### src/rtl/sram_array_ctrl.sv
`default_nettype none
// ============================================================================
// Module   : sram_array_ctrl
// Brief    : Access controller for the compiled SRAM macro. Accepts read and
//            write requests over a valid/ready port, sequences the macro's
//            write-enable and sense-enable timing (one operation in flight),
//            and returns read data through a single-entry response register.
// Revision : 1.0 - initial release
// ============================================================================
module sram_array_ctrl #(
  parameter int ADDR_W       = 10,
  parameter int DATA_W       = 64,
  parameter int WR_CYCLES    = 1,
  parameter int SENSE_CYCLES = 2
) (
  input  logic              clk,
  input  logic              rst_n,
  // request port
  input  logic              req_valid_i,
  output logic              req_ready_o,
  input  logic              req_write_i,
  input  logic [ADDR_W-1:0] req_addr_i,
  input  logic [DATA_W-1:0] req_wdata_i,
  // response port
  output logic              rsp_valid_o,
  input  logic              rsp_ready_i,
  output logic [DATA_W-1:0] rsp_rdata_o,
  // status
  output logic              wr_done_o,
  output logic              busy_o,
  // macro pins
  output logic [ADDR_W-1:0] arr_addr_o,
  output logic [DATA_W-1:0] arr_din_o,
  input  logic [DATA_W-1:0] arr_dout_i,
  output logic              arr_write_en_o,
  output logic              arr_sense_en_o
);

  localparam int MAX_CYC = (WR_CYCLES > SENSE_CYCLES) ? WR_CYCLES : SENSE_CYCLES;
  localparam int CNT_W   = $clog2(MAX_CYC + 1);

  localparam logic [CNT_W-1:0] c_wr_last    = CNT_W'(WR_CYCLES);
  localparam logic [CNT_W-1:0] c_sense_last = CNT_W'(SENSE_CYCLES);
  localparam logic [CNT_W-1:0] c_cnt_one    = CNT_W'(1);

  typedef enum logic [1:0] {
    ST_IDLE  = 2'd0,
    ST_WRITE = 2'd1,
    ST_SENSE = 2'd2
  } state_e;

  state_e              state_q;
  logic [CNT_W-1:0]    cnt_q;
  logic [CNT_W-1:0]    cnt_d;
  logic [ADDR_W-1:0]   arr_addr_q;
  logic [DATA_W-1:0]   arr_din_q;
  logic                arr_write_en_q;
  logic                arr_sense_en_q;
  logic                wr_done_q;
  logic                rsp_valid_q;
  logic [DATA_W-1:0]   rsp_rdata_q;
  logic                accept;

  // The response slot is free either when empty or when being drained this cycle.
  assign req_ready_o = (state_q == ST_IDLE) && (!rsp_valid_q || rsp_ready_i);
  assign accept      = req_valid_i && req_ready_o;
  assign cnt_d       = cnt_q + c_cnt_one;

  assign rsp_valid_o    = rsp_valid_q;
  assign rsp_rdata_o    = rsp_rdata_q;
  assign wr_done_o      = wr_done_q;
  assign busy_o         = (state_q != ST_IDLE);
  assign arr_addr_o     = arr_addr_q;
  assign arr_din_o      = arr_din_q;
  assign arr_write_en_o = arr_write_en_q;
  assign arr_sense_en_o = arr_sense_en_q;

  // Operation sequencer: accepts requests, times the macro enables, captures read data.
  always_ff @(posedge clk or negedge rst_n) begin
    if (!rst_n) begin
      state_q        <= ST_IDLE;
      cnt_q          <= '0;
      arr_addr_q     <= '0;
      arr_din_q      <= '0;
      arr_write_en_q <= 1'b0;
      arr_sense_en_q <= 1'b0;
      wr_done_q      <= 1'b0;
      rsp_valid_q    <= 1'b0;
      rsp_rdata_q    <= '0;
    end else begin
      wr_done_q <= 1'b0;

      // A consumed response clears; a read completing below on this edge reloads it.
      if (rsp_valid_q && rsp_ready_i) begin
        rsp_valid_q <= 1'b0;
      end

      unique case (state_q)
        ST_IDLE: begin
          if (accept) begin
            arr_addr_q <= req_addr_i;
            arr_din_q  <= req_wdata_i;
            cnt_q      <= c_cnt_one;
            if (req_write_i) begin
              state_q        <= ST_WRITE;
              arr_write_en_q <= 1'b1;
              wr_done_q      <= (WR_CYCLES == 1);
            end else begin
              state_q        <= ST_SENSE;
              arr_sense_en_q <= 1'b1;
            end
          end
        end

        ST_WRITE: begin
          if (cnt_q == c_wr_last) begin
            arr_write_en_q <= 1'b0;
            state_q        <= ST_IDLE;
          end else begin
            cnt_q     <= cnt_d;
            wr_done_q <= (cnt_d == c_wr_last);
          end
        end

        ST_SENSE: begin
          if (cnt_q == c_sense_last) begin
            arr_sense_en_q <= 1'b0;
            rsp_rdata_q    <= arr_dout_i;
            rsp_valid_q    <= 1'b1;
            state_q        <= ST_IDLE;
          end else begin
            cnt_q <= cnt_d;
          end
        end

        default: begin
          state_q        <= ST_IDLE;
          arr_write_en_q <= 1'b0;
          arr_sense_en_q <= 1'b0;
        end
      endcase
    end
  end

endmodule
`default_nettype wire

### config.mk
export PLATFORM = ihp-sg13g2
export DESIGN_NAME = sram_array_ctrl
export DESIGN_NICKNAME = d
export VERILOG_FILES = /design/src/rtl/sram_array_ctrl.sv
export SDC_FILE = /design/constraint.sdc
export NUM_CORES = 1
export LEC_CHECK = 0
export BUFFER_PORTS_ARGS = -buffer_cell sg13g2_buf_2
export CAP_MARGIN = 25
export CORE_ASPECT_RATIO = 1.5
export CORE_MARGIN = 25
export CORE_UTILIZATION = 51
export CTS_CLUSTER_SIZE = 5
export DETAILED_ROUTE_END_ITERATION = 12
export PLACE_DENSITY = 0.85
export SETUP_SLACK_MARGIN = 0.3
export SYNTH_ARGS = -nofsm -noshare
export SYNTH_HDL_FRONTEND = slang
export SYNTH_SLANG_ARGS = --single-unit
### constraint.sdc
create_clock -name clk -period 2.2 [get_ports clk]
set_input_delay 0.11 -clock clk [delete_from_list [all_inputs] [get_ports clk]]
set_output_delay 0.11 -clock clk [all_outputs]
set_load 0.05 [all_outputs]
== Word level (Yosys, flattened, before mapping) ==
Cells that the tools add are included.
Word-level totals
  register bits after elaboration: 146
  bits in latches: 0
  RAM bits: 0
  bits in read-only memories: 0
  input bits: 143
  output and inout bits: 144
  logic and storage cells: 62
  memories kept: 0
Cells by class
  add/subtract/negate cells: 1
  multipliers: 0
  divide/modulo/power cells: 0
  $lt $le $gt $ge: 0
  equality and inequality tests: 12
  shift-type cells: 0
  mux-type cells: 24
  bitwise operators: 2
  reductions and logical operators: 14
Operator list (number)
  2-to-1 mux 2 bit: 7
  != test 2 bit (second input constant): 7
  2-to-1 mux 1 bit: 12
  one-hot mux 2 bit (3 select lines): 2
  AND reduction 4 bit: 3
  equality test 2 x 1 -> 1 bit (second input constant): 3
  one-hot mux 1 bit (3 select lines): 2
  equality test 2 bit (second input constant): 2
  AND reduction 2 bit: 2
  logical AND 1 bit: 3
  AND reduction 3 bit: 1
  nonzero test 3 bit: 1
  adder 2 x 1 -> 2 bit (second input constant): 1
  zero test 2 bit: 1
  inverter 1 bit: 2
  one-hot mux 1 bit (2 select lines): 1
  nonzero test 2 bit: 1
  zero test 1 bit: 1
  logical OR 1 bit: 1

== Logic depth before layout (Yosys ltp) ==
Gate-level depths: netlist (run 1).
  word-level depth: 6
  mapped depth: 6
  depth with buffers taken out: 4

== Least setup slack after synthesis (run 1) ==
OpenSTA, ideal clock, no wires.
  path type: register -> register
  start: register rsp_valid_q, in the netlist rsp_valid_o
  end: register arr_din_q[10], in the netlist arr_din_o[10]
  library setup time: 123 ps
  arrival: 1137 ps
  data required time: 2077 ps
  setup slack: 940 ps
  cell stages (with the launch flop): 7
  buffers on the path: 2
  clock period less this slack: 1260 ps
  cells stage by stage: dfrbpq_1 nand2b_1 and2_1 nand2_2 buf_8 buf_4 mux2_1
Between the ends
  longest elaborated chain between the ends: 5
Ends and longest elaborated chain
  from (decl): RTL line 60  | logic rsp_valid_q;
  from (signal assigned): RTL line 88  | rsp_valid_q <= 1'b0;
  from (signal assigned): RTL line 95  | rsp_valid_q <= 1'b0;
  from (signal assigned): RTL line 129  | rsp_valid_q <= 1'b1;
  zero test 1 bit: RTL line 65  | assign req_ready_o = (state_q == ST_IDLE) && (!rsp_valid_q || rsp_ready_i);
  logical OR 1 bit: RTL line 65
  logical AND 1 bit: RTL line 65
  named net req_ready_o: RTL line 20  | output logic req_ready_o,
  logical AND 1 bit: RTL line 66  | assign accept = req_valid_i && req_ready_o;
  AND reduction 2 bit (no source line)
  to (signal assigned): RTL line 102  | arr_din_q <= req_wdata_i;
  to (decl): RTL line 56  | logic [DATA_W-1:0] arr_din_q;
The timed path passes the listed nets, and every way through them passes these cells.
A chain may end at the register's enable or synchronous reset.

== Final worst setup path (run 1) ==
  start: register state_q[1]
  end: register rsp_rdata_q[1], in the netlist rsp_rdata_o[1]
Between the ends
  longest elaborated chain between the ends: 2
Ends and longest elaborated chain
  from (decl): RTL line 52  | state_e state_q;
  from (signal assigned): RTL line 81  | state_q <= ST_IDLE;
  from (signal assigned): RTL line 105  | state_q <= ST_WRITE;
  from (signal assigned): RTL line 109  | state_q <= ST_SENSE;
  equality test 2 bit: RTL line 98  | unique case (state_q)
  AND reduction 2 bit (no source line)
  to (signal assigned): RTL line 128  | rsp_rdata_q <= arr_dout_i;
  to (decl): RTL line 61  | logic [DATA_W-1:0] rsp_rdata_q;
Every way passes these cells.

==> impl_metrics.env, run 1 <==
export IMPL_status="finished with violations"
export IMPL_violations="max-fanout violations"
export IMPL_clock_latency_ns=0.36
export IMPL_die_h_um=223
export IMPL_drt_iter0_markers=292
export IMPL_p_sw_share_pct=33.8
export IMPL_wire_per_inst_um=39.2
export IMPL_synth_comb_area_leader="multiplexers"
export IMPL_grt_max_degree=17
export IMPL_antenna_found_initial=0
export IMPL_syn2layout_area_growth_pct=64.9
export IMPL_start_kind="flop"
export IMPL_drt_pass1_iterations=4
export IMPL_routed_wl_mm=33.7
export IMPL_synth_net_count=479
export IMPL_clk_pin_slew_worst_paths_ns=0.03
export IMPL_num_io_pins=287
export IMPL_ys_seq_elements=146
export IMPL_hold_violations=0
export IMPL_first_global_vias=5324
export IMPL_synth_compound_area_share_pct=1.03
export IMPL_final_util_pct=86.2
export IMPL_r2r_start="state_q[1]$_DFFE_PN0P_"
export IMPL_setup_viol=0
export IMPL_cts_tree="done"
export IMPL_num_tap_cells=0
export IMPL_hold_start="arr_write_en_o$_DFFE_PN0P_"
export IMPL_min_to="arr_write_en_o$_DFFE_PN0P_"
export IMPL_drc=0
export IMPL_seqPwrFrac_pct=42.1
export IMPL_required_ns=2.44
export IMPL_synthDistinctLibCells=20
export IMPL_pre_cts_slack_ns=0.675
export IMPL_ctsHtreeMaxLevel=5
export IMPL_layout_common_cells="289 x buf_2, 146 x dfrbpq_1, 142 x dlygate4sd3_1"
export IMPL_min_path_cells=2
export IMPL_synthXorXnorAreaFrac_pct=0
export IMPL_final_common_cell="buf_2"
export IMPL_die_x_um=166
export IMPL_start_util_pct=52.3
export IMPL_worst_slack_ns=0.649
export IMPL_viasPerCell=5.88
export IMPL_syn_instance_count=336
export IMPL_rrSetupSlack_ns=0.65
export IMPL_num_vias=5063
export IMPL_drv_fanout=1
export IMPL_end_kind="flop"
export IMPL_post_dp_hpwl_mm=21.4
export IMPL_io_buffer_count=286
export IMPL_p_per_area_mw_per_mm2=840
export IMPL_fin_crit_ns=1.55
export IMPL_rsz0062_at_grt="false"
export IMPL_ant_nets=0
export IMPL_p_sw_uw=4780
export IMPL_overflow=0
export IMPL_worstHoldPathType="reg -> reg"
export IMPL_clkPwrFrac_pct=22.2
export IMPL_r2r_cells=7
export IMPL_crit_type="reg -> reg"
export IMPL_internal_power_uw=9350
export IMPL_nets=992
export IMPL_ys_seq_area_share_pct=70.1
export IMPL_cts_path_max_buffers=3
export IMPL_cts_root_buf="buf_8"
export IMPL_synthSimpleGateAreaFrac_pct=1.87
export IMPL_rr_endpoint="rsp_rdata_o[1]$_DFFE_PN0P_"
export IMPL_period_share_pct=70.5
export IMPL_clock_skew_ns=0.00816
export IMPL_cp_data_arrival_time_ns=1.79
export IMPL_cts_buffers=49
export IMPL_cts_setup_buffers=0
export IMPL_track_usage_pct=12.1
export IMPL_maxSlewViolCount=0
export IMPL_pwr_share_comb_pct=35.6
export IMPL_worst_pin_slew_ns=0.252
export IMPL_final_setup_tns_ns=0
export IMPL_cap_violations=0
export IMPL_peakVddDrop_mv=23.2
export IMPL_synth_mux_area_share_pct=24.5
export IMPL_core_mm2=0.0195
export IMPL_power_leakage_uw=0.385
export IMPL_die_area_mm2=0.0369
export IMPL_diodes=0
export IMPL_cp_max_fo=8
export IMPL_layout_drive_gt1_share_pct=39.5
export IMPL_gp_congestion=0.605
export IMPL_numClockSinks=146
export IMPL_synth_area_mm2=0.0102
export IMPL_synth_area_per_cell_um2=30.4
export IMPL_slew_headroom_pct=89.9
export IMPL_max_freq_ghz=0.645
export IMPL_grt_pass1_wl_mm=47.6
export IMPL_yosys_warnings=1
export IMPL_rows=45
## worst max path at each step
stage	start	end	cells past startpoint
after global placement	state_q[1]$_DFFE_PN0P_	rsp_rdata_o[1]$_DFFE_PN0P_	7
after global routing	state_q[1]$_DFFE_PN0P_	rsp_rdata_o[1]$_DFFE_PN0P_	7
after detailed placement	state_q[1]$_DFFE_PN0P_	rsp_rdata_o[1]$_DFFE_PN0P_	7
final	state_q[1]$_DFFE_PN0P_	rsp_rdata_o[1]$_DFFE_PN0P_	7
after CTS	state_q[1]$_DFFE_PN0P_	rsp_rdata_o[1]$_DFFE_PN0P_	7
after floorplan	rsp_valid_o$_DFF_PN0_	arr_din_o[10]$_DFFE_PN0P_	6
## final cells by class
class | count | area, um2
clock inverter | 14 | 76.2
timing repair buffer | 477 | 5270
clock buffer | 49 | 1500
fill | 494 | 2690
inverter | 4 | 21.8
sequential | 146 | 7150
multi-input combinational | 171 | 2800
## timing repair
item | 4_1_cts | 5_1_grt
hold buffers | 142 | 0
gates resized for setup | 0 | 0
hold endpoints to repair | 146 | 0
## worst max-delay path, stage by stage (launching register included)
cell and delay, ns:
dfrbpq_1 0.24, inv_1 0.10, nor2_1 0.12, nand2_1 0.22
buf_1 0.24, buf_2 0.17, buf_1 0.17, mux2_1 0.17
## metal layers
layer   track usage, %  vias up  wire (um)  share of wire [%]
Metal4           0.249        2       1240                3.7
Metal1               -     2354          -                  -
Metal2            33.3     2530      19300                 57
Metal3            16.5      177      13200                 39
Metal5               0        -         23              0.068
## power groups by stage
stage / clock network (uW) / registers (uW) / logic (uW)
floorplan: 0 / 7900 / 1220
global placement: 0 / 5860 / 4700
detailed placement: 0 / 5900 / 4780
CTS: 3110 / 5890 / 4940
global route: 3290 / 6040 / 5240
finish: 3140 / 5950 / 5030
## cells in the mapped netlist
cell type / count / area share (%)
a21o_1: 1 / 0.12
a21oi_1: 1 / 0.089
a221oi_1: 2 / 0.28
and2_1: 1 / 0.089
buf_2: 4 / 0.36
buf_4: 7 / 1.0
buf_8: 4 / 0.92
dfrbpq_1: 146 / 70
inv_1: 4 / 0.21
mux2_1: 138 / 25
nand2_1: 7 / 0.50
nand2_2: 1 / 0.11
nand2b_1: 3 / 0.27
nand3_1: 1 / 0.089
nor2_1: 5 / 0.36
nor2_2: 1 / 0.11
nor2b_1: 2 / 0.18
nor3_1: 1 / 0.089
o21ai_1: 6 / 0.53
or2_1: 1 / 0.089
## registers in the layout, indices dropped and copies added, names as in the netlist
signal / cells
arr_addr_o: 10
rsp_valid_o: 1
state_q: 2
cnt_q: 2
rsp_rdata_o: 64
arr_write_en_o: 1
arr_sense_en_o: 1
arr_din_o: 64
wr_done_o: 1
## logic make-up (layout without fill, tap and decap cells)
| family | after synthesis | in the layout |
|---|---|---|
| compound gates | 10 | 10 |
| simple gates | 23 | 23 |
| buf+inv | 19 | 544 |
| flops | 146 | 146 |
| mux | 138 | 138 |
## stage by stage
step | cell area (um2) | hold slack, ns | std cells | power [uW]
2_1_floorplan | 10200 | 0.191 | 336 | 9120
3_3_place_gp | 12900 | 0.278 | 656 | 10600
3_5_place_dp | 12900 | 0.283 | 656 | 10700
4_1_cts | 16800 | 0.284 | 861 | 13900
5_1_grt | 16800 | 0.283 | 861 | 14600
6_report | 16800 | 0.292 | 861 | 14100
No activity file was read; power rests on OpenSTA's default activity.
==> run 2, diff against run 1 <==
--- a/config.mk
+++ b/config.mk
@@ -9,10 +9,10 @@
 export CAP_MARGIN = 25
 export CORE_ASPECT_RATIO = 1.5
 export CORE_MARGIN = 25
-export CORE_UTILIZATION = 51
+export CORE_UTILIZATION = 47
 export CTS_CLUSTER_SIZE = 5
 export DETAILED_ROUTE_END_ITERATION = 12
-export PLACE_DENSITY = 0.85
+export PLACE_DENSITY = 0.79
 export SETUP_SLACK_MARGIN = 0.3
 export SYNTH_ARGS = -nofsm -noshare
 export SYNTH_HDL_FRONTEND = slang
==> constraint.sdc (replaced) <==
create_clock -name clk -period 1.5 [get_ports clk]
set_input_delay 0.075 -clock clk [delete_from_list [all_inputs] [get_ports clk]]
set_output_delay 0.075 -clock clk [all_outputs]
set_load 0.05 [all_outputs]
==> run 2 against run 1 <==
Compared with the run above: the run still ends with max-fanout violations unresolved; total power increased by 47%; clock-buffer cell count unchanged; combinational power increased by 48%; first-iteration DRC count decreased by 7.2%; highest routed layer is now Metal4; via count decreased by 2.4%; design area increased by 0.64%; sequential share of layout area decreased by 0.25 points; sequential cell count unchanged; critical path type is now in -> reg; non-clock buffer count increased by 4; largest power group unchanged.
==> impl_metrics.env, run 2 (synthesized netlist as in run 1, its figures left out) <==
export IMPL_drt_iter0_markers=271
export IMPL_num_tap_cells=0
export IMPL_clock_skew_ns=0.00746
export IMPL_core_mm2=0.0212
export IMPL_required_ns=1.74
export IMPL_cts_root_buf="buf_8"
export IMPL_routed_wl_mm=33.2
export IMPL_rows=47
export IMPL_numClockSinks=146
export IMPL_maxSlewViolCount=0
export IMPL_violations="max-fanout violations"
export IMPL_r2r_cells=6
export IMPL_worstSetupEndpoint="arr_din_o[50]$_DFFE_PN0P_"
export IMPL_drc=0
export IMPL_num_io_pins=287
export IMPL_rsz0062_at_grt="false"
export IMPL_ctsHtreeMaxLevel=5
export IMPL_slew_headroom_pct=90.3
export IMPL_fin_crit_ns=1.14
export IMPL_grt_max_degree=17
export IMPL_num_vias=4941
export IMPL_rr_endpoint="arr_din_o[50]$_DFFE_PN0P_"
export IMPL_cap_violations=0
export IMPL_wirelength_metal2_mm=19.2
export IMPL_wl_metal4_um=849
export IMPL_cts_tree="done"
export IMPL_hold_violations=0
export IMPL_startpoint="rsp_ready_i"
export IMPL_end_kind="flop"
export IMPL_diodes=0
export IMPL_io_buffer_count=286
export IMPL_clock_latency_ns=0.37
export IMPL_period_share_pct=76.0
export IMPL_layout_drive_gt1_share_pct=41.8
export IMPL_start_kind="primary input"
export IMPL_setup_viol=0
export IMPL_grt_pass1_wl_mm=47.4
export IMPL_die_x_um=170
export IMPL_drt_pass1_iterations=4
export IMPL_viasPerCell=5.71
export IMPL_cts_path_max_buffers=3
export IMPL_rrSetupSlack_ns=0.36
export IMPL_whs_ns=0.0397
export IMPL_p_per_area_mw_per_mm2=1230
export IMPL_cp_slowest_stage_delay_ns=0.38
export IMPL_track_usage_pct=11.2
export IMPL_crit_type="in -> reg"
export IMPL_wl_metal3_mm=13.1
export IMPL_post_dp_hpwl_mm=22.0
export IMPL_cp_data_arrival_time_ns=1.38
export IMPL_die_area_mm2=0.0393
export IMPL_place_inst=659
export IMPL_num_fill_cells=621
export IMPL_drv_fanout=1
export IMPL_instances_no_fill=865
export IMPL_wire_per_inst_um=38.4
export IMPL_die_h_um=230
export IMPL_cts_buffers=49
export IMPL_clk_pin_slew_worst_paths_ns=0.03
export IMPL_crit_family="buffers and inverters"
export IMPL_cp_depth=8
export IMPL_power_leakage_uw=0.489
export IMPL_first_global_vias=5343
export IMPL_worstHoldPathType="in -> async"
export IMPL_overflow=0
export IMPL_path_buf_inv=4
export IMPL_final_setup_tns_ns=0
export IMPL_worstPathCellList="dlygate4sd3_1 > buf_2 > nand2b_1 > and2_2 > nand2_2 > buf_1 > buf_1 > mux2_1"
export IMPL_nets=996
export IMPL_worst_pin_slew_ns=0.243
export IMPL_antenna_found_initial=0
export IMPL_cp_max_fo=4
export IMPL_status="finished with violations"
export IMPL_crit_path_top_delay_cell="dlygate4sd3_1"
export IMPL_layout_common_cells="298 x buf_2, 144 x dfrbpq_1, 141 x dlygate4sd3_1"
export IMPL_ant_nets=0
export IMPL_start_util_pct=48.1
export IMPL_max_freq_ghz=0.877
export IMPL_r2r_start="state_q[0]$_DFFE_PN0P_"
export IMPL_syn2layout_area_growth_pct=65.9
export IMPL_final_common_cell="buf_2"
export IMPL_peakVddDrop_mv=35.9
export IMPL_gp_congestion=0.606
export IMPL_crit_top_cell="buf_1"
[run 2: cell types whose count changed in the layout (fill, tap and decap cells not counted), moves of 2 or more]
| cell | previous run | this run |
|---|---|---|
| buf_1 | 46 | 36 |
| buf_4 | 0 | 5 |
| dfrbpq_2 | 0 | 2 |
| buf_2 | 289 | 298 |
| dfrbpq_1 | 146 | 144 |
[run 2: area by class of cell]
| class | instances | area, um2 | area share [%] |
|---|---|---|---|
| Clock inverter | 14 | 76.2 | 0.450 |
| Inverter | 4 | 23.6 | 0.139 |
| Clock buffer | 49 | 1500 | 8.88 |
| Timing Repair Buffer | 481 | 5360 | 31.7 |
| Multi-Input combinational cell | 171 | 2810 | 16.6 |
| Sequential cell | 146 | 7160 | 42.3 |
[run 2: per-stage QoR]
step           setup slack, ns  power [uW]  cell area, um2  util, %
2_1_floorplan            0.309       13400           10200        -
5_1_grt                  0.287       21400           16900     79.8
3_3_place_gp             0.281       15500           13000     61.1
6_report                 0.360       20800           16900     79.8
4_1_cts                  0.302       20600           16900     79.6
3_5_place_dp             0.174       15700           13000     61.1
[run 2: repair_timing]
| item | in CTS | in global routing |
|---|---|---|
| pin swaps | 0 | 1 |
| hold endpoints to repair | 144 | 0 |
| hold buffers | 141 | 0 |
| setup buffers | 0 | 2 |
| gates cloned | 0 | 0 |
| gates resized for setup | 14 | 5 |
| endpoints found under the setup margin | 83 | 113 |
[run 2: power breakdown]
| part | switching [uW] | total [uW] | internal (uW) |
|---|---|---|---|
| clock network | 1450 | 4640 | 3190 |
| logic | 4800 | 7450 | 2650 |
| registers | 777 | 8700 | 7930 |
| total | 7030 | 20800 | 13800 |
[run 2: worst min-delay path by stage]
stage | from | to | slack, ns
after floorplan | req_write_i | state_q[1]$_DFFE_PN0P_ | 0.16
after global placement | req_write_i | state_q[1]$_DFFE_PN0P_ | 0.24
after detailed placement | req_write_i | arr_sense_en_o$_DFFE_PN0P_ | 0.26
after CTS | rst_n | rsp_rdata_o[23]$_DFFE_PN0P_ | 0.01
after global routing | rst_n | rsp_rdata_o[23]$_DFFE_PN0P_ | 0.01
final | rst_n | rsp_rdata_o[23]$_DFFE_PN0P_ | 0.04
[run 2: layer usage]
| layer | GRT usage (%) | share of wire (%) | vias to the layer above |
|---|---|---|---|
| Metal2 | 30.4 | 58 | 2463 |
| Metal5 | 0 | 0 | - |
| Metal4 | 0.537 | 2.6 | 0 |
| Metal3 | 15.6 | 40 | 118 |
| Metal1 | - | - | 2360 |
==> run 3, diff against run 2 <==
--- a/config.mk
+++ b/config.mk
@@ -5,14 +5,15 @@
 export SDC_FILE = /design/constraint.sdc
 export NUM_CORES = 1
 export LEC_CHECK = 0
+export ABC_AREA = 1
 export BUFFER_PORTS_ARGS = -buffer_cell sg13g2_buf_2
 export CAP_MARGIN = 25
 export CORE_ASPECT_RATIO = 1.5
 export CORE_MARGIN = 25
-export CORE_UTILIZATION = 47
+export CORE_UTILIZATION = 48
 export CTS_CLUSTER_SIZE = 5
 export DETAILED_ROUTE_END_ITERATION = 12
-export PLACE_DENSITY = 0.79
+export PLACE_DENSITY = 0.8
 export SETUP_SLACK_MARGIN = 0.3
 export SYNTH_ARGS = -nofsm -noshare
 export SYNTH_HDL_FRONTEND = slang
==> constraint.sdc (replaced) <==
create_clock -name clk -period 1.1 [get_ports clk]
set_input_delay 0.055 -clock clk [delete_from_list [all_inputs] [get_ports clk]]
set_output_delay 0.055 -clock clk [all_outputs]
set_load 0.05 [all_outputs]
==> run 3 against run 2 <==
Compared with the run above: the run ends with max-fanout violations, negative setup slack unresolved; area after synthesis up 4.9%; clock-buffer cell count unchanged; hold slack about the same; critical path depth up 5; sequential share of layout area down 5.9 points; die area up 2.0%; critical endpoint is now arr_write_en_o$_DFFE_PN0P_.
==> impl_metrics.env, run 3 <==
export IMPL_rr_endpoint="arr_write_en_o$_DFFE_PN0P_"
export IMPL_nets=1053
export IMPL_core_mm2=0.0216
export IMPL_yosysTopAreaCell="dfrbpq_1"
export IMPL_drt_pass1_iterations=4
export IMPL_routed_wl_mm=42.2
export IMPL_syn2layout_area_growth_pct=84.2
export IMPL_rrSetupSlack_ns=-0.08
export IMPL_ctsHtreeMaxLevel=5
export IMPL_clock_skew_ns=0.00790
export IMPL_p_sw_share_pct=33.2
export IMPL_clkPwrFrac_pct=20.4
export IMPL_cts_root_buf="buf_8"
export IMPL_layout_drive_gt1_share_pct=46.5
export IMPL_synth_top_area_share_pct=66.8
export IMPL_hold_violations=0
export IMPL_rsz0062_at_grt="true"
export IMPL_cp_depth=13
export IMPL_num_tap_cells=0
export IMPL_die_area_mm2=0.0400
export IMPL_numClockSinks=146
export IMPL_cts_buffers=49
export IMPL_wl_metal4_mm=2.97
export IMPL_synthFlopType="dfrbpq_1"
export IMPL_maxSlewViolCount=0
export IMPL_final_util_pct=91.4
export IMPL_layout_common_cells="193 x buf_2, 141 x dlygate4sd3_1, 138 x mux2_1"
export IMPL_syn_instance_count=351
export IMPL_drc=0
export IMPL_num_fill_cells=379
export IMPL_min_to="rsp_valid_o$_DFF_PN0_"
export IMPL_synthMostInstantiatedCell="dfrbpq_1"
export IMPL_pwr_share_comb_pct=41.8
export IMPL_path_buf_inv=8
export IMPL_crit_family="buffers and inverters"
export IMPL_start_kind="flop"
export IMPL_synth_area_mm2=0.0107
export IMPL_worst_slack_ns=-0.0811
export IMPL_r2r_start="state_q[1]$_DFFE_PN0P_"
export IMPL_pre_cts_slack_ns=0.0266
export IMPL_first_global_vias=5614
export IMPL_p_total_uw=32000
export IMPL_min_path_cells=5
export IMPL_crit_top_cell="buf_1"
export IMPL_setup_viol=15
export IMPL_num_io_pins=287
export IMPL_post_dp_hpwl_mm=22.0
export IMPL_track_usage_pct=11.7
export IMPL_cp_slowest_stage_delay_ns=0.22
export IMPL_io_buffer_count=286
export IMPL_cp_max_fo=3
export IMPL_yosys_warnings=1
export IMPL_p_sw_uw=10600
export IMPL_peakVddDrop_mv=23.4
export IMPL_antenna_found_initial=0
export IMPL_num_vias=5795
export IMPL_die_x_um=172
export IMPL_hold_start="rsp_ready_i"
export IMPL_diodes=0
export IMPL_synth_area_per_cell_um2=30.5
export IMPL_ys_seq_elements=146
export IMPL_gp_congestion=0.604
export IMPL_required_ns=1.35
export IMPL_wl_metal3_mm=15.8
export IMPL_power_leakage_uw=0.432
export IMPL_cap_violations=0
export IMPL_wirelength_metal2_mm=23.4
export IMPL_clock_latency_ns=0.36
export IMPL_r2r_cells=13
export IMPL_cts_path_max_buffers=3
export IMPL_wire_per_inst_um=45.7
export IMPL_p_per_area_mw_per_mm2=1620
export IMPL_slew_headroom_pct=90.7
export IMPL_cp_data_arrival_time_ns=1.43
export IMPL_status="finished with violations"
export IMPL_seqPwrFrac_pct=37.8
export IMPL_synthDistinctLibCells=18
export IMPL_period_share_pct=107
export IMPL_drv_fanout=1
export IMPL_ant_nets=0
export IMPL_ys_top_cells_by_count="146 x dfrbpq_1, 138 x mux2_1, 20 x nand2_1"
export IMPL_crit_path_top_delay_cell="dfrbpq_2"
export IMPL_clk_pin_slew_worst_paths_ns=0.03
export IMPL_grt_pass1_wl_mm=50.2
export IMPL_rows=47
export IMPL_end_kind="flop"
export IMPL_crit_type="reg -> reg"
export IMPL_grt_max_degree=17
export IMPL_drt_iter0_markers=561
export IMPL_startpoint="state_q[1]$_DFFE_PN0P_"
export IMPL_violations="max-fanout violations, negative setup slack"
export IMPL_viasPerCell=6.29
export IMPL_start_util_pct=49.6
export IMPL_ys_seq_area_share_pct=66.8
export IMPL_worstPathCellList="inv_4 > nor2_2 > inv_2 > buf_1 > buf_1 > buf_1 > buf_1 > buf_2 > buf_8 > nor2b_2 > nand2_2 > nand2_2 > nand2_2"
export IMPL_internal_power_uw=21400
export IMPL_final_common_cell="buf_2"
export IMPL_fin_crit_ns=1.18
export IMPL_overflow=0
export IMPL_max_freq_ghz=0.847
export IMPL_die_h_um=233
export IMPL_worstHoldPathType="in -> reg"
export IMPL_worst_pin_slew_ns=0.233
export IMPL_synth_area_top_cells="dfrbpq_1 67%, mux2_1 23%, buf_16 5.5%"
export IMPL_synth_net_count=494
export IMPL_cts_tree="done"
## run 3: cell count changes in the layout (fill, tap and decap cells not counted), sizes merged, moves of 2 or more
cell | previous run | this run
a221oi | 2 | 0
buf | 389 | 432
inv | 18 | 22
nand2 | 8 | 21
nand3 | 1 | 5
o21ai | 6 | 3
## run 3: worst max path at each step
| stage | slack, ns | end |
|---|---|---|
| 5_1_grt | -0.13 | arr_write_en_o$_DFFE_PN0P_ |
| 2_1_floorplan | 0.19 | arr_addr_o[0]$_DFFE_PN0P_ |
| 3_3_place_gp | 0.07 | rsp_rdata_o[0]$_DFFE_PN0P_ |
| 3_5_place_dp | 0.03 | rsp_rdata_o[63]$_DFFE_PN0P_ |
| 6_report | -0.08 | arr_write_en_o$_DFFE_PN0P_ |
| 4_1_cts | 0.09 | arr_din_o[3]$_DFFE_PN0P_ |
## run 3: per-layer routing
metal / track usage, % / share of wire [%] / up-vias
Metal1: - / - / 2477
Metal2: 31.9 / 55 / 2982
Metal3: 15.8 / 37 / 332
Metal4: 0.628 / 7.0 / 4
Metal5: 0 / 0.12 / -
## run 3: final cells by class
class / count / area [um2] / area share, %
sequential: 146 / 7170 / 36.4
timing repair buffer: 524 / 7960 / 40.4
multi-input combinational: 181 / 2940 / 14.9
clock inverter: 14 / 76.2 / 0.387
inverter: 8 / 63.5 / 0.322
clock buffer: 49 / 1500 / 7.63
## run 3: metrics by stage
step	hold slack (ns)	setup TNS [ns]	std cells	cell area (um2)
after detailed placement	0.245	0	677	13300
after global routing	0.0111	-1.96	922	19700
after global placement	0.244	0	677	13300
after floorplan	0.152	0	351	10700
final	0.0395	-0.323	922	19700
after CTS	-0.0730	0	904	18200
## run 3: cell families after synthesis
family / share of synthesized area (%)
compound gates: 0.339
buf+inv: 6.48
flops: 66.8
mux: 23.4
simple gates: 2.97
## run 3: tightest hold or removal path: stages
cell     delay [ns]
buf_2          0.06
inv_1          0.04
nand2_2        0.06
buf_1          0.09
o21ai_1        0.06
## run 3: repair_timing
| action | in CTS | in global routing |
|---|---|---|
| setup endpoints to repair | 145 | 265 |
| pin swaps | 6 | 8 |
| gates resized for setup | 66 | 193 |
| setup buffers | 23 | 18 |
| gates cloned | 0 | 0 |
| hold buffers | 141 | 0 |
| endpoints found under the hold margin | 148 | 0 |
## run 3: power by group through the flow
| stage | registers, uW | clock network (uW) | logic [uW] |
|---|---|---|---|
| after floorplan | 15400 | 0 | 2790 |
| after global placement | 11500 | 0 | 9310 |
| after detailed placement | 11600 | 0 | 9460 |
| after CTS | 11600 | 6220 | 10700 |
| after global routing | 12300 | 6730 | 13800 |
| final | 12100 | 6510 | 13400 |
